==> config.mk <==
export PLATFORM = ihp-sg13g2
export DESIGN_NAME = csa_pipe_adder
export DESIGN_NICKNAME = d
export VERILOG_FILES = /design/src/rtl/csa_pipe_adder.sv
export SDC_FILE = /design/constraint.sdc
export NUM_CORES = 1
export LEC_CHECK = 0
export BUFFER_PORTS_ARGS = -buffer_cell sg13g2_buf_1
export CAP_MARGIN = 20
export CORE_MARGIN = 22
export CORE_UTILIZATION = 40
export CTS_BUF_LIST = sg13g2_buf_8
export CTS_CLUSTER_DIAMETER = 150
export DETAILED_ROUTE_END_ITERATION = 6
export PLACE_DENSITY = 0.69
export SYNTH_ARGS = -nofsm -noshare
export SYNTH_HDL_FRONTEND = slang
export SYNTH_SLANG_ARGS = --single-unit
==> constraint.sdc <==
create_clock -name clk -period 1.1 [get_ports clk]
set_input_delay 0.055 -clock clk [delete_from_list [all_inputs] [get_ports clk]]
set_output_delay 0.055 -clock clk [all_outputs]
set_load 0.03 [all_outputs]
==> src/rtl/csa_pipe_adder.sv <==
// csa_pipe_adder: pipelined conditional-sum adder/subtractor with valid/ready
// flow control. Each merge level doubles the block size. Every block carries
// two {carry, sum} candidates, one for block carry-in 0 and one for carry-in 1.
// The real carry-in only picks between the two final candidates at the end.
module csa_pipe_adder #(
    parameter int WIDTH     = 32,
    parameter int REG_EVERY = 2
) (
    input  logic             clk,
    input  logic             rst,
    input  logic             in_valid,
    output logic             in_ready,
    input  logic [WIDTH-1:0] a,
    input  logic [WIDTH-1:0] b,
    input  logic             cin,
    input  logic             sub,
    output logic             out_valid,
    input  logic             out_ready,
    output logic [WIDTH-1:0] sum,
    output logic             cout,
    output logic             ovf
);
    localparam int L = $clog2(WIDTH);

    logic             en;
    logic             v0_q;
    logic [WIDTH-1:0] a_q;
    logic [WIDTH-1:0] bp_q;
    logic [WIDTH-1:0] bp_d;
    logic             c_q;
    logic             c_d;
    logic             out_valid_q;
    logic [WIDTH-1:0] sum_q;
    logic [WIDTH-1:0] sum_d;
    logic             cout_q;
    logic             cout_d;
    logic             ovf_q;
    logic             ovf_d;

    // Global stall: every stage moves together whenever the output can drain.
    assign en       = !out_valid_q || out_ready;
    assign in_ready = en;

    // Subtraction is A + ~B + 1, so the operand is inverted and the carry-in forced.
    always_comb begin
        bp_d = sub ? ~b : b;
        c_d  = sub | cin;
    end

    // Stage 0: input register. Only the valid bit is reset; the data may go stale.
    always_ff @(posedge clk) begin
        if (rst) begin
            v0_q <= 1'b0;
        end else if (en) begin
            v0_q <= in_valid;
            a_q  <= a;
            bp_q <= bp_d;
            c_q  <= c_d;
        end
    end

    // Level k holds WIDTH>>k blocks of 2^k bits each. s0/c0 are the candidates
    // for block carry-in 0, and s1/c1 are the candidates for block carry-in 1.
    genvar k;
    generate
        for (k = 0; k <= L; k++) begin : g_lvl
            localparam int unsigned NB = WIDTH >> k;

            logic [WIDTH-1:0] s0;
            logic [WIDTH-1:0] s1;
            logic [NB-1:0]    c0;
            logic [NB-1:0]    c1;
            logic             v;
            logic             c;
            logic             am;
            logic             bm;

            if (k == 0) begin : g_base
                assign s0 = a_q ^ bp_q;
                assign s1 = ~(a_q ^ bp_q);
                assign c0 = a_q & bp_q;
                assign c1 = a_q | bp_q;
                assign v  = v0_q;
                assign c  = c_q;
                assign am = a_q[WIDTH-1];
                assign bm = bp_q[WIDTH-1];
            end else begin : g_merge
                localparam int unsigned H = 1 << (k - 1);

                logic [WIDTH-1:0] m_s0;
                logic [WIDTH-1:0] m_s1;
                logic [NB-1:0]    m_c0;
                logic [NB-1:0]    m_c1;

                // Merge block pairs: the lower block's candidate carries select the upper block's candidates.
                always_comb begin
                    m_s0 = '0;
                    m_s1 = '0;
                    m_c0 = '0;
                    m_c1 = '0;
                    for (int unsigned j = 0; j < NB; j++) begin
                        m_s0[2*j*H +: H]   = g_lvl[k-1].s0[2*j*H +: H];
                        m_s1[2*j*H +: H]   = g_lvl[k-1].s1[2*j*H +: H];
                        m_s0[2*j*H+H +: H] = g_lvl[k-1].c0[2*j] ? g_lvl[k-1].s1[2*j*H+H +: H]
                                                                : g_lvl[k-1].s0[2*j*H+H +: H];
                        m_c0[j]            = g_lvl[k-1].c0[2*j] ? g_lvl[k-1].c1[2*j+1]
                                                                : g_lvl[k-1].c0[2*j+1];
                        m_s1[2*j*H+H +: H] = g_lvl[k-1].c1[2*j] ? g_lvl[k-1].s1[2*j*H+H +: H]
                                                                : g_lvl[k-1].s0[2*j*H+H +: H];
                        m_c1[j]            = g_lvl[k-1].c1[2*j] ? g_lvl[k-1].c1[2*j+1]
                                                                : g_lvl[k-1].c0[2*j+1];
                    end
                end

                if ((k % REG_EVERY == 0) && (k < L)) begin : g_cut
                    logic [WIDTH-1:0] s0_q;
                    logic [WIDTH-1:0] s1_q;
                    logic [NB-1:0]    c0_q;
                    logic [NB-1:0]    c1_q;
                    logic             v_q;
                    logic             c_q;
                    logic             am_q;
                    logic             bm_q;

                    // Pipeline cut after this merge level. Side-band bits travel with the data.
                    always_ff @(posedge clk) begin
                        if (rst) begin
                            v_q <= 1'b0;
                        end else if (en) begin
                            v_q  <= g_lvl[k-1].v;
                            s0_q <= m_s0;
                            s1_q <= m_s1;
                            c0_q <= m_c0;
                            c1_q <= m_c1;
                            c_q  <= g_lvl[k-1].c;
                            am_q <= g_lvl[k-1].am;
                            bm_q <= g_lvl[k-1].bm;
                        end
                    end

                    assign s0 = s0_q;
                    assign s1 = s1_q;
                    assign c0 = c0_q;
                    assign c1 = c1_q;
                    assign v  = v_q;
                    assign c  = c_q;
                    assign am = am_q;
                    assign bm = bm_q;
                end else begin : g_pass
                    assign s0 = m_s0;
                    assign s1 = m_s1;
                    assign c0 = m_c0;
                    assign c1 = m_c1;
                    assign v  = g_lvl[k-1].v;
                    assign c  = g_lvl[k-1].c;
                    assign am = g_lvl[k-1].am;
                    assign bm = g_lvl[k-1].bm;
                end
            end
        end
    endgenerate

    // The real carry-in picks the whole-word candidate. Overflow uses the conditioned operand MSBs.
    always_comb begin
        {cout_d, sum_d} = g_lvl[L].c ? {g_lvl[L].c1[0], g_lvl[L].s1}
                                     : {g_lvl[L].c0[0], g_lvl[L].s0};
        ovf_d = (g_lvl[L].am == g_lvl[L].bm) && (sum_d[WIDTH-1] != g_lvl[L].am);
    end

    // Output register: the result only changes when a valid beat loads.
    always_ff @(posedge clk) begin
        if (rst) begin
            out_valid_q <= 1'b0;
            sum_q       <= '0;
            cout_q      <= 1'b0;
            ovf_q       <= 1'b0;
        end else if (en) begin
            out_valid_q <= g_lvl[L].v;
            if (g_lvl[L].v) begin
                sum_q  <= sum_d;
                cout_q <= cout_d;
                ovf_q  <= ovf_d;
            end
        end
    end

    assign out_valid = out_valid_q;
    assign sum       = sum_q;
    assign cout      = cout_q;
    assign ovf       = ovf_q;

endmodule

-- Word level (Yosys, flattened, before mapping)
Cells that the tools add are included.
- register bits after elaboration: 257
- bits in latches: 0
- bits in writable memories: 0
- bits in read-only memories: 0
- input bits: 70
- output and inout port bits: 36
- logic and storage cells: 164
- memories: 0
- add/subtract/negate cells: 0
- multiply operators: 0
- div/mod/pow operators: 0
- $lt $le $gt $ge: 0
- eq/ne operators: 2
- shifts and indexed selects: 0
- multiplexer cells: 126
- bitwise gates (word level): 7
- reduce and logical (&&, ||, !) cells: 5
- operator list (kind ; count):
    two-way mux 1 bit ; 94
    NOT 32 bit ; 2
    two-way mux 33 bit ; 1
    bitwise AND 32 bit ; 1
    two-way mux 16 bit ; 2
    two-way mux 2 bit ; 16
    two-way mux 32 bit ; 1
    two-way mux 4 bit ; 8
    two-way mux 8 bit ; 4
    OR 32 bit ; 1
    bitwise XOR 32 bit ; 1
    AND reduction 2 bit ; 2
    equality test 1 bit ; 1
    logical AND 1 bit ; 1
    logical NOT 1 bit ; 1
    logical OR 1 bit ; 1
    inequality test 1 bit ; 1
    NOT 1 bit ; 1
    OR 1 bit ; 1

-- Depth between registers and ports, before layout
Gate-level depths: netlist of run 1.
- word-level depth: 4
- mapped depth: 8

-- Worst setup path after synthesis of run 1
Ideal clock, no wire load.
- kind: register -> register
- from: reg g_lvl[2].g_merge.g_cut.c0_q[0]
- to: reg g_lvl[4].g_merge.g_cut.s0_q[13]
- arrival: 1.019 ns
- required time: 0.978 ns
- setup slack: -0.041 ns
- stages on the path, launching flop included: 8
- buffers on the path: 3
- clock period less this slack: 1.141 ns
- path through: dfrbpq_1 > buf_16 > mux2_2 > buf_8 > mux2_2 > buf_8 > mux2_1 > mux2_1
- word-level cells in the longest chain between the ends: 2
- RTL lines (item ; line ; text):
    from (decl) ; 118 ; logic [NB-1:0] c0_q;
    from (signal assigned) ; 133 ; c0_q <= m_c0;
    two-way mux 1 bit ; 106 ; m_c0[j] = g_lvl[k-1].c0[2*j] ? g_lvl[k-1].c1[2*j+1]
    two-way mux 8 bit ; 104 ; m_s0[2*j*H+H +: H] = g_lvl[k-1].c0[2*j] ? g_lvl[k-1].s1[2*j*H+H +: H]
    to (signal assigned) ; 131 ; s0_q <= m_s0;
    to (decl) ; 116 ; logic [WIDTH-1:0] s0_q;
No other way between the ends.
A chain may end at the register's enable or synchronous reset.

-- Worst setup path after layout of run 1
- from: reg out_valid_q, in the netlist out_valid
- to: reg g_lvl[4].g_merge.g_cut.s0_q[13]
- word-level cells in the longest chain between the ends: 3
- RTL lines (item ; line ; text):
    from (decl) ; 32 ; logic out_valid_q;
    from (signal assigned) ; 178 ; out_valid_q <= g_lvl[L].v;
    logical NOT 1 bit ; 41 ; assign en = !out_valid_q || out_ready;
    logical OR 1 bit ; 41 ;
    AND reduction 2 bit (no source line) ; - ;
No other way between the ends.

==> results of run 1 <==
## power by group through the flow
| stage | clock, W | sequential (W) | combinational, W |
|---|---|---|---|
| 2_1_floorplan | 0 | 0.0162 | 0.00457 |
| 3_5_place_dp | 0 | 0.0166 | 0.00499 |
| 6_report | 0.00570 | 0.0165 | 0.00516 |
| 5_1_grt | 0.00614 | 0.0167 | 0.00570 |
| 3_3_place_gp | 0 | 0.0166 | 0.00487 |
| 4_1_cts | 0.00580 | 0.0165 | 0.00516 |
## flip-flops by register name, summed over array words and instances, names as in the netlist, 2 cells and up
register and flops:
g_lvl.c1 10, g_lvl.g_merge.g_cut.s1_q 64, g_lvl.am 2, g_lvl.c 2, sum 32, g_lvl.c0 10
a_q 32, g_lvl.g_merge.g_cut.v_q 2, bp_q 32, g_lvl.g_merge.g_cut.s0_q 64, g_lvl.bm 2
## worst reg2reg max path, delay by kind of cell, from the launching register on
family                 cells  stage delay [ns]
muxes                      1             0.17
DFF                        1             0.18
and+or+nand+nor            2             0.20
buffers and inverters      3             0.39
## metrics by stage
step                setup WS [ns]  hold WS (ns)  instances
floorplan                 -0.0150         0.151       1517
global placement           0.0133         0.218       1642
detailed placement         -0.211         0.221       1644
CTS                       0.00371       0.00272       1757
global route              -0.0413        0.0135       1759
finish                     0.0423        0.0161       1759
## repair_timing
item                                    4_1_cts  5_1_grt
gates resized for setup                      20       24
hold buffers                                 61        0
gates cloned                                  0        0
pin swaps                                     0        6
endpoints found under the hold margin        61        0
endpoints found under the setup margin       53       66
setup buffers                                 1        2
## placed cells by master (no fill, tap or decap), drive strengths merged
cell type and count:
buf 287, nor3 54, xnor2 56, or4 13, a21oi 61, nor2b 13, nor2 94, or2 10
nand3b 2, and2 1, nand3 16, and3 9, dfrbpq 257, nand2 145, mux2 184, nand2b 1
a21o 17, inv 34, and4 1, a22oi 7, tiehi 257, a221oi 14, xor2 38, o21ai 127
dlygate4sd3 61
## final cells by class
| cell class | count | area (um2) |
|---|---|---|
| Inverter | 32 | 176 |
| Clock inverter | 2 | 23.6 |
| Fill cell | 3379 | 29800 |
| Timing Repair Buffer | 299 | 3520 |
| Multi-Input combinational cell | 863 | 9930 |
| Tie cell | 257 | 1870 |
| Clock buffer | 49 | 1160 |
| Sequential cell | 257 | 12600 |
## logic make-up after synthesis
kind of cell              after synthesis
buffers and inverters                 140
AOI/OAI and AO/OA                     226
xor gates and xnor gates               94
and+or+nand+nor                       359
DFF                                   257
muxes                                 184
other                                   1
## routing by layer
metal,track usage,vias to the layer above
Metal1,-,5249
Metal2,0.151,3976
Metal4,0,0
Metal3,0.112,92
Metal5,0,-
## worst max-delay path by stage
stage	startpoint	end	slack, ns	cells after the start
after floorplan	g_lvl[2].c0[0]$_DFFE_PP_	g_lvl[4].g_merge.g_cut.s0_q[13]$_DFFE_PP_	-0.01	7
after global placement	out_valid$_SDFFE_PP0P_	g_lvl[2].g_merge.g_cut.s0_q[25]$_DFFE_PP_	0.01	8
after detailed placement	out_valid$_SDFFE_PP0P_	bp_q[31]$_DFFE_PP_	-0.21	9
after CTS	out_valid$_SDFFE_PP0P_	g_lvl[2].g_merge.g_cut.s1_q[12]$_DFFE_PP_	0.004	9
after global routing	out_valid$_SDFFE_PP0P_	g_lvl[4].g_merge.g_cut.s0_q[1]$_DFFE_PP_	-0.04	6
final	out_valid$_SDFFE_PP0P_	g_lvl[4].g_merge.g_cut.s0_q[13]$_DFFE_PP_	0.04	6
==> parameters.txt, run 1 <==
Parameter                              Value

STA
  Final Max Tran Viols    0
  Fmax achieved    945 MHz
  Setup-failing EPs final    0
  Worst-case headroom to the max-slew limit    0.901
  Post-layout minimum cycle time    1.06 ns
  Pins over their fanout limit    0
  Unrepaired setup endpoints after global routing    true
  Number of endpoints with negative hold slack in the final report    0
  Transition time of the tightest slew-check pin    0.248 ns
  Skew final    0.0114 ns
  Setup tns final    0 ns
  Final critical-path share of the clock period    0.962

Floorplanning
  Effective utilization at floorplan    0.405
  I/O pin total    106
  Die footprint    0.0833 mm2
  Number of tap cells added at floorplan    0
  Die width    289 um
  Vertical die dimension    289 um
  Placeable core region    0.0591 mm2
  Standard-cell row count    64

CTS
  Number of clock sinks    257
  Depth of the CTS H-tree    3
  Maximum buffer depth of the clock tree    3
  Number of CTS-inserted buffers    42
  Clock latency reported for the late side of the worst-skew pair    0.29 ns
  Root Buffer Master    sg13g2_buf_8
  CTS tree    done
  Clock input transition at the sequential cells of the worst setup and hold paths    0.03 ns

Detailed routing
  Routed length per instance    23.3 um
  Metal4 wirelength from detailed routing    566 um
  Total wire length    40.9 mm
  Count of vias placed by the detailed router    9,317
  Number of DRC markers after the initial detailed-route iteration    315
  Metal3 wire length    19.4 mm
  Wire length the detailed router placed on Metal2    20.9 mm
  Pre-antenna DRT Iters    4
  Number of vias per cell    5.30
  Top layer in use    Metal4
  Count of antenna-violating nets left after detailed routing    0
  DRC viols    0

Setup path
  Data arrival time at the worst-slack endpoint    1.22 ns
  Slowest-stage cell, CP    sg13g2_dfrbpq_2
  Crit-path leading delay family    buffers and inverters
  R2R depth    6
  Critical path type    flip-flop to flip-flop
  Critical Path End Type    flip-flop
  Delay of the slowest cell on the worst path    0.18 ns
  Critical path required time    1.27 ns
  Crit path max fanout    8
  Reg-to-reg critical path endpoint    g_lvl[4].g_merge.g_cut.s0_q[13]$_DFFE_PP_
  Register-to-register setup slack    0.04 ns
  Critical path, cell by cell    nor2b_2 -> buf_1 -> nor2_2 -> buf_4 -> buf_2 -> mux2_1
  Reg2reg start    out_valid$_SDFFE_PP0P_
  Number of buffer and inverter stages on the critical path    3
  Startpoint type of the worst setup path    flip-flop

Power and ir drop
  Portion of total power attributed to the clock network    0.209
  Proportion of total power due to net switching    0.204
  Overall power    0.0273 W
  Worst ir drop on vdd    14.1 mV
  Combinational cell fraction of total power    0.189
  Internal power component    0.0218 W
  Sequential power share    0.603
  Power spent charging and discharging nets    0.00558 W
  Reported leakage power    2040 nW
  Power density over the cells    935 mW/mm2

Synth
  Ranking of synthesized cells by area    sg13g2_dfrbpq_1, sg13g2_mux2_1, sg13g2_o21ai_1, sg13g2_nand2_1, sg13g2_xnor2_1
  Synthesized area per cell    19.0 um2
  Cell type with the highest aggregate area in the netlist    sg13g2_dfrbpq_1
  Post-synth design cell area    0.0239 mm2
  Yosys warns    1
  Post-synthesis compound-gate area fraction    0.0919
  Most frequent cell after synthesis    sg13g2_dfrbpq_1
  Post-synthesis register bit count    257
  Parity-gate share of the synthesized area counting xor and xnor cells    0.0570
  Top cells by instance count after synthesis    sg13g2_dfrbpq_1, sg13g2_mux2_1, sg13g2_nand2_1, sg13g2_o21ai_1, sg13g2_nor2_1
  Share of the yosys chip area belonging to registers    0.526
  Synth cell types    31
  Area share of the leading cell type in the synthesized netlist    0.526
  Combinational family with the most area after synthesis    multiplexers
  Share of synthesized cell area in and, or, nand and nor gates    0.123
  Most used flip-flop cell after synthesis    sg13g2_dfrbpq_1
  Synthesized instance count    1,261
  Mux share of post-synthesis cell area    0.141

Layout
  Synthesis-to-layout area growth    22.2%
  Summed area of non-filler cells in the final layout    0.0293 mm2
  Finished Core Util    0.495
  Final layout net count    1,822
  Share of post-route cells with drive strength above 1    0.0944
  Ant diodes    0

Place
  Placed wire-length estimate after detailed placement    33.0 mm
  Number of port buffers    105
  Placement Cell Area    0.0268 mm2
  Placer's final routability congestion estimate    0.504

Global route
  Largest net degree at the start of global routing    9
  Overall Global Routing Usage    0.0646
  Global-route wire length before repair    64.8 mm
  Via count of the first global-routing pass    10,000
  Global route overflow    0
  Initial antenna violation count    0

Min path
  Terminating pin of the worst hold path    bp_q[6]$_DFFE_PP_
  Count of cells along the worst hold path    4
  Class of the worst hold path    input port to flip-flop
  Origin of the worst min-delay path    b[6]

Flow run
  Count of maximum capacitance violations    0

Status
  Run status    completed
Note: power is estimated with default switching activity, not from simulation.
==> run 2: changes to the inputs <==
- CTS_BUF_LIST: sg13g2_buf_8 -> sg13g2_buf_2 sg13g2_buf_4 sg13g2_buf_8
- CTS_CLUSTER_SIZE: unset -> 4
==> parameters.txt, run 2 (same netlist as run 1, synthesis figures left out) <==
Parameter                              Value

Layout
  Most common library cell in the layout ignoring fill and taps    sg13g2_tiehi
  Area of combinational cells with multiple inputs    0.00993 mm2 (unchanged)
  Combined flip-flop and latch cell area    0.0126 mm2 (unchanged)
  Synthesis-to-layout area growth    27.6%
  Count of placed standard cells in the final layout, fillers left out    1,825 (+3.8%)
  Top Registers    g_lvl.g_merge.g_cut.s0_q (64), g_lvl.g_merge.g_cut.s1_q (64)
  Ant diodes    0 (unchanged)
  Fill cell count    3,278 (-3.0%)
  Share of post-route cells with drive strength above 1    0.124 (+0.0300)
  Finished Core Util    0.517 (+0.0218)
  Most used cells in the layout excluding fill and tap cells    sg13g2_tiehi, sg13g2_dfrbpq_1, sg13g2_buf_1
  Final layout net count    1,865 (+2.4%)

Floorplanning
  Standard-cell row count    64 (unchanged)
  Vertical die dimension    289 um (unchanged)
  I/O pin total    106 (unchanged)
  Effective utilization at floorplan    0.405 (unchanged)
  Die width    289 um (unchanged)
  Placeable core region    0.0591 mm2 (unchanged)
  Die footprint    0.0833 mm2 (unchanged)
  Number of tap cells added at floorplan    0 (unchanged)

Setup path
  Data arrival time at the worst-slack endpoint    1.26 ns (+0.04 ns)
  Crit path max fanout    8 (unchanged)
  Startpoint type of the worst setup path    flip-flop
  Critical Path End Type    flip-flop
  Critical path required time    1.31 ns (+0.04 ns)
  Critical path type    flip-flop to flip-flop

STA
  Fmax achieved    946 MHz (about the same)
  Pins over their fanout limit    1 (+1)
  Final Max Tran Viols    0 (unchanged)
  Final critical-path share of the clock period    0.961 (about the same)
  Unrepaired setup endpoints after global routing    true
  Setup tns final    0 ns (unchanged)
  Transition time of the tightest slew-check pin    0.266 ns (+0.0181 ns)
  Skew final    0.0108 ns (-0.000588 ns)
  Worst-case headroom to the max-slew limit    0.894 (-0.00721)
  Post-layout minimum cycle time    1.06 ns (-0.00102 ns)
  Setup-failing EPs final    0 (unchanged)
  Hold Worst Slack    0.0110 ns (-0.00511 ns)
  Setup slack after layout    0.0433 ns (+0.00102 ns)
  Number of endpoints with negative hold slack in the final report    0 (unchanged)

Detailed routing
  Total wire length    41.6 mm (+1.7%)
  Number of vias per cell    5.23 (-1.2%)
  Routed length per instance    22.8 um (-2.0%)
  Count of antenna-violating nets left after detailed routing    0 (unchanged)
  DRC viols    0 (unchanged)
  Pre-antenna DRT Iters    4 (unchanged)
  Number of DRC markers after the initial detailed-route iteration    372 (+18%)
  Count of vias placed by the detailed router    9,550 (+2.5%)

CTS
  Root Buffer Master    sg13g2_buf_8
  CTS tree    done
  Maximum buffer depth of the clock tree    3 (unchanged)
  Number of CTS-inserted buffers    82 (+95%)
  Number of clock sinks    257 (unchanged)
  Depth of the CTS H-tree    4 (+1)
  Clock input transition at the sequential cells of the worst setup and hold paths    0.03 ns (about the same)
  Clock latency reported for the late side of the worst-skew pair    0.34 ns (+0.05 ns)

Global route
  Largest net degree at the start of global routing    17 (+8)
  Overall Global Routing Usage    0.0665 (+0.00182)
  Global-route wire length before repair    66.2 mm (+2.1%)
  Via count of the first global-routing pass    10,300 (+2.5%)
  Initial antenna violation count    0 (unchanged)
  Global route overflow    0 (unchanged)

Power and ir drop
  Worst ir drop on vdd    12.6 mV (-11%)
  Reported leakage power    2000 nW (-2.3%)
  Power density over the cells    1030 mW/mm2 (+10%)

Place
  Instance count after placement with tap cells included    1,644 (unchanged)
  Placed wire-length estimate after detailed placement    33.0 mm (unchanged)
  Number of port buffers    105 (unchanged)
  Pre-CTS setup slack    -0.211 ns (unchanged)
  Placer's final routability congestion estimate    0.504 (unchanged)

Status
  Run status    finished with violations
  Failing checks    max-fanout violations

Flow run
  Count of maximum capacitance violations    0 (unchanged)

Min path
  Class of the worst hold path    input port to flip-flop
run 2: cell count changes in the layout (fill, tap and decap cells not counted), sizes merged:
cell / before / now
buf: 287 / 349
dlygate4sd3: 61 / 65
run 2: area by class of cell:
cell class,count,share of cell area
multi-input combinational,863,0.325
tie,257,0.0610
clock inverter,2,0.000416
inverter,32,0.00576
timing repair buffer,302,0.116
sequential,257,0.412
clock buffer,112,0.0793
run 2: what timing repair did:
item                       in CTS  in global routing
hold endpoints to repair       65                  0
pin swaps                       0                  5
setup endpoints to repair      49                 61
resized for setup              19                 21
hold buffers                   65                  0
setup buffers                   2                  1
run 2: per-stage QoR:
step	power, W	cell area, um2
global placement	0.0214	26800
global route	0.0328	30600
floorplan	0.0208	25800
finish	0.0314	30600
CTS	0.0316	30400
detailed placement	0.0216	26800
run 2: worst max-delay path: stages, from the launching register on:
cell and delay (ns):
sg13g2_dfrbpq_2 0.18, sg13g2_nor2b_2 0.10, sg13g2_buf_1 0.08, sg13g2_nor2_2 0.09
sg13g2_buf_4 0.17, sg13g2_buf_2 0.14, sg13g2_mux2_1 0.17
run 2: power by group:
part / internal (W) / total, W / switching (W)
clock network: 0.00669 / 0.00979 / 0.00309
logic: 0.00299 / 0.00515 / 0.00216
registers: 0.0155 / 0.0165 / 0.000996
total: 0.0252 / 0.0314 / 0.00625
run 2: worst paths after layout:
| kind | to | slack [ns] | from | cells past startpoint |
|---|---|---|---|---|
| min reg2reg | g_lvl[4].g_merge.g_cut.s0_q[21]$_DFFE_PP_ | 0.28 | g_lvl[4].g_merge.g_cut.s0_q[21]$_DFFE_PP_ | 2 |
| min | bp_q[2]$_DFFE_PP_ | 0.01 | b[2] | 4 |
| max reg2reg | g_lvl[4].g_merge.g_cut.s0_q[13]$_DFFE_PP_ | 0.04 | out_valid$_SDFFE_PP0P_ | 6 |
| max | g_lvl[4].g_merge.g_cut.s0_q[13]$_DFFE_PP_ | 0.04 | out_valid$_SDFFE_PP0P_ | 6 |
run 2: metal layers:
| layer | global-route usage | part of all wire | vias up | routed length (um) |
|---|---|---|---|---|
| Metal1 | - | - | 5363 | - |
| Metal2 | 0.155 | 0.51 | 4077 | 21200 |
| Metal3 | 0.115 | 0.47 | 110 | 19600 |
| Metal4 | 0.000257 | 0.019 | 0 | 779 |
| Metal5 | 0 | 0 | - | 0 |
==> run 3: changes to the inputs <==
- clock period: 1.1 -> 0.9 ns (I/O delays scaled with it)
==> parameters.txt, run 3 (same netlist as run 1, synthesis figures left out) <==
Parameter                              Value

Status
  Run status    finished with violations
  Failing checks    max-fanout violations, negative setup slack

Global route
  Via count of the first global-routing pass    11,200 (+9.3%)
  Overall Global Routing Usage    0.0723 (+0.00587)
  Global route overflow    0 (unchanged)
  Global-route wire length before repair    72.1 mm (+8.9%)
  Largest net degree at the start of global routing    17 (unchanged)
  Initial antenna violation count    0 (unchanged)

Detailed routing
  Pre-antenna DRT Iters    4 (unchanged)
  DRC viols    0 (unchanged)
  Total wire length    46.8 mm (+13%)
  Number of DRC markers after the initial detailed-route iteration    452 (+22%)
  Wire length the detailed router placed on Metal2    24.9 mm (+18%)
  Metal3 wire length    21.3 mm (+8.4%)
  Count of antenna-violating nets left after detailed routing    0 (unchanged)
  Number of vias per cell    5.26 (+0.56%)
  Metal4 wirelength from detailed routing    627 um (-20%)
  Routed length per instance    24.0 um (+5.2%)
  Count of vias placed by the detailed router    10,300 (+7.6%)

Floorplanning
  Die footprint    0.0833 mm2 (unchanged)
  Placeable core region    0.0591 mm2 (unchanged)
  I/O pin total    106 (unchanged)
  Die width    289 um (unchanged)
  Standard-cell row count    64 (unchanged)
  Vertical die dimension    289 um (unchanged)
  Effective utilization at floorplan    0.405 (unchanged)
  Number of tap cells added at floorplan    0 (unchanged)

CTS
  Root Buffer Master    sg13g2_buf_8
  Maximum buffer depth of the clock tree    3 (unchanged)
  Clock input transition at the sequential cells of the worst setup and hold paths    0.02 ns (about the same)
  Number of CTS-inserted buffers    82 (unchanged)
  Number of clock sinks    257 (unchanged)
  CTS tree    done
  Depth of the CTS H-tree    4 (unchanged)
  Clock latency reported for the late side of the worst-skew pair    0.34 ns (about the same)

Layout
  Most used cells in the layout excluding fill and tap cells    sg13g2_tiehi, sg13g2_dfrbpq_1, sg13g2_buf_1
  Ant diodes    0 (unchanged)
  Finished Core Util    0.585 (+0.0683)
  Synthesis-to-layout area growth    44.5%
  Most common library cell in the layout ignoring fill and taps    sg13g2_tiehi
  Top Registers    g_lvl.g_merge.g_cut.s0_q (64), g_lvl.g_merge.g_cut.s1_q (64)
  Share of post-route cells with drive strength above 1    0.230 (+0.105)
  Count of placed standard cells in the final layout, fillers left out    1,952 (+7.0%)
  Fill cell count    2,959 (-9.7%)
  Final layout net count    1,999 (+7.2%)
  Summed area of non-filler cells in the final layout    0.0346 mm2 (+13%)

Setup path
  Critical path required time    1.10 ns (-0.21 ns)
  Number of buffer and inverter stages on the critical path    5 (+2)
  Critical path, cell by cell    nor2b_2 -> inv_4 -> nand2_2 -> buf_4 -> buf_8 -> buf_16 -> buf_16 -> nand2_2 -> o21ai_1
  Slowest-stage cell, CP    sg13g2_dfrbpq_2
  Critical Path End Type    flip-flop
  Startpoint type of the worst setup path    flip-flop
  Crit-path leading delay family    buffers and inverters
  Register-to-register setup slack    -0.20 ns (-0.24 ns)
  Critical path type    flip-flop to flip-flop
  Crit path max fanout    7 (-1)
  Data arrival time at the worst-slack endpoint    1.30 ns (+0.04 ns)
  Delay of the slowest cell on the worst path    0.18 ns (about the same)

STA
  Setup slack after layout    -0.199 ns (-0.243 ns)
  Worst-case headroom to the max-slew limit    0.898 (+0.00449)
  Skew final    0.0164 ns (+0.00557 ns)
  Number of endpoints with negative hold slack in the final report    0 (unchanged)
  Unrepaired setup endpoints after global routing    true
  Final Max Tran Viols    0 (unchanged)
  Setup-failing EPs final    254 (+254)
  Post-layout minimum cycle time    1.10 ns (+0.0425 ns)
  Final critical-path share of the clock period    1.22 (+0.261)
  Fmax achieved    910 MHz (-3.9%)
  Transition time of the tightest slew-check pin    0.255 ns (-0.0113 ns)
  Setup tns final    -29.25 ns (-29.25 ns)
  Pins over their fanout limit    1 (unchanged)

Place
  Pre-CTS setup slack    -0.325 ns (-0.114 ns)
  Placer's final routability congestion estimate    0.504 (about the same)
  Placement Cell Area    0.0282 mm2 (+5.1%)
  Placed wire-length estimate after detailed placement    33.6 mm (+1.9%)
  Number of port buffers    105 (unchanged)
  Instance count after placement with tap cells included    1,744 (+6.1%)

Power and ir drop
  Reported leakage power    1860 nW (-7.1%)
  Worst ir drop on vdd    13.9 mV (+10%)
  Power density over the cells    1150 mW/mm2 (+12%)

Min path
  Class of the worst hold path    input port to flip-flop

Flow run
  Count of maximum capacitance violations    0 (unchanged)
==> run 3: layout make-up <==
class / instances / area, um2 / area share
tie: 257 / 1870 / 0.0539
inverter: 32 / 180 / 0.00519
sequential: 257 / 12600 / 0.364
clock inverter: 2 / 12.7 / 0.000367
clock buffer: 105 / 2360 / 0.0682
timing repair buffer: 436 / 6980 / 0.202
multi-input combinational: 863 / 10600 / 0.306
==> run 3: worst register-to-register path: cells and delay by family, from the launching register on <==
family / cells / stage delay (ns)
AO/OA/AOI/OAI: 1 / 0.04
buffers and inverters: 5 / 0.43
flip-flops: 1 / 0.18
AND/OR/NAND/NOR: 3 / 0.31
==> run 3: report_power, final <==
| group | switching (W) | internal (W) |
|---|---|---|
| clock | 0.00386 | 0.00803 |
| combinational | 0.00310 | 0.00453 |
| sequential | 0.00132 | 0.0190 |
| total | 0.00827 | 0.0315 |
==> run 3: repair_timing <==
action	in CTS	in global routing
setup endpoints to repair	252	259
pin swaps	26	19
endpoints found under the hold margin	63	0
hold buffers	63	0
setup buffers	23	18
gates resized for setup	181	87
==> run 3: routing by layer <==
metal   part of all wire  track usage  vias up
Metal2              0.53        0.171     4499
Metal3              0.45        0.123      141
Metal1                 -            -     5632
Metal5                 0            0        -
Metal4             0.013            0        0
==> run 3: worst paths after layout <==
| path | startpoint | end | depth (start not counted) |
|---|---|---|---|
| worst max-delay path | out_valid$_SDFFE_PP0P_ | g_lvl[2].g_merge.g_cut.s0_q[1]$_DFFE_PP_ | 9 |
| worst min-delay path | b[29] | bp_q[29]$_DFFE_PP_ | 3 |
| worst max register to register | out_valid$_SDFFE_PP0P_ | g_lvl[2].g_merge.g_cut.s0_q[1]$_DFFE_PP_ | 9 |
| worst min register to register | g_lvl[4].g_merge.g_cut.s1_q[23]$_DFFE_PP_ | g_lvl[4].g_merge.g_cut.s1_q[23]$_DFFE_PP_ | 2 |
==> run 3: metrics by stage <==
step / power [W] / hold WS [ns]
after floorplan: 0.0260 / 0.134
after global placement: 0.0267 / 0.207
after detailed placement: 0.0270 / 0.212
after CTS: 0.0395 / 0.00492
after global routing: 0.0414 / 0.0281
final: 0.0398 / 0.0163
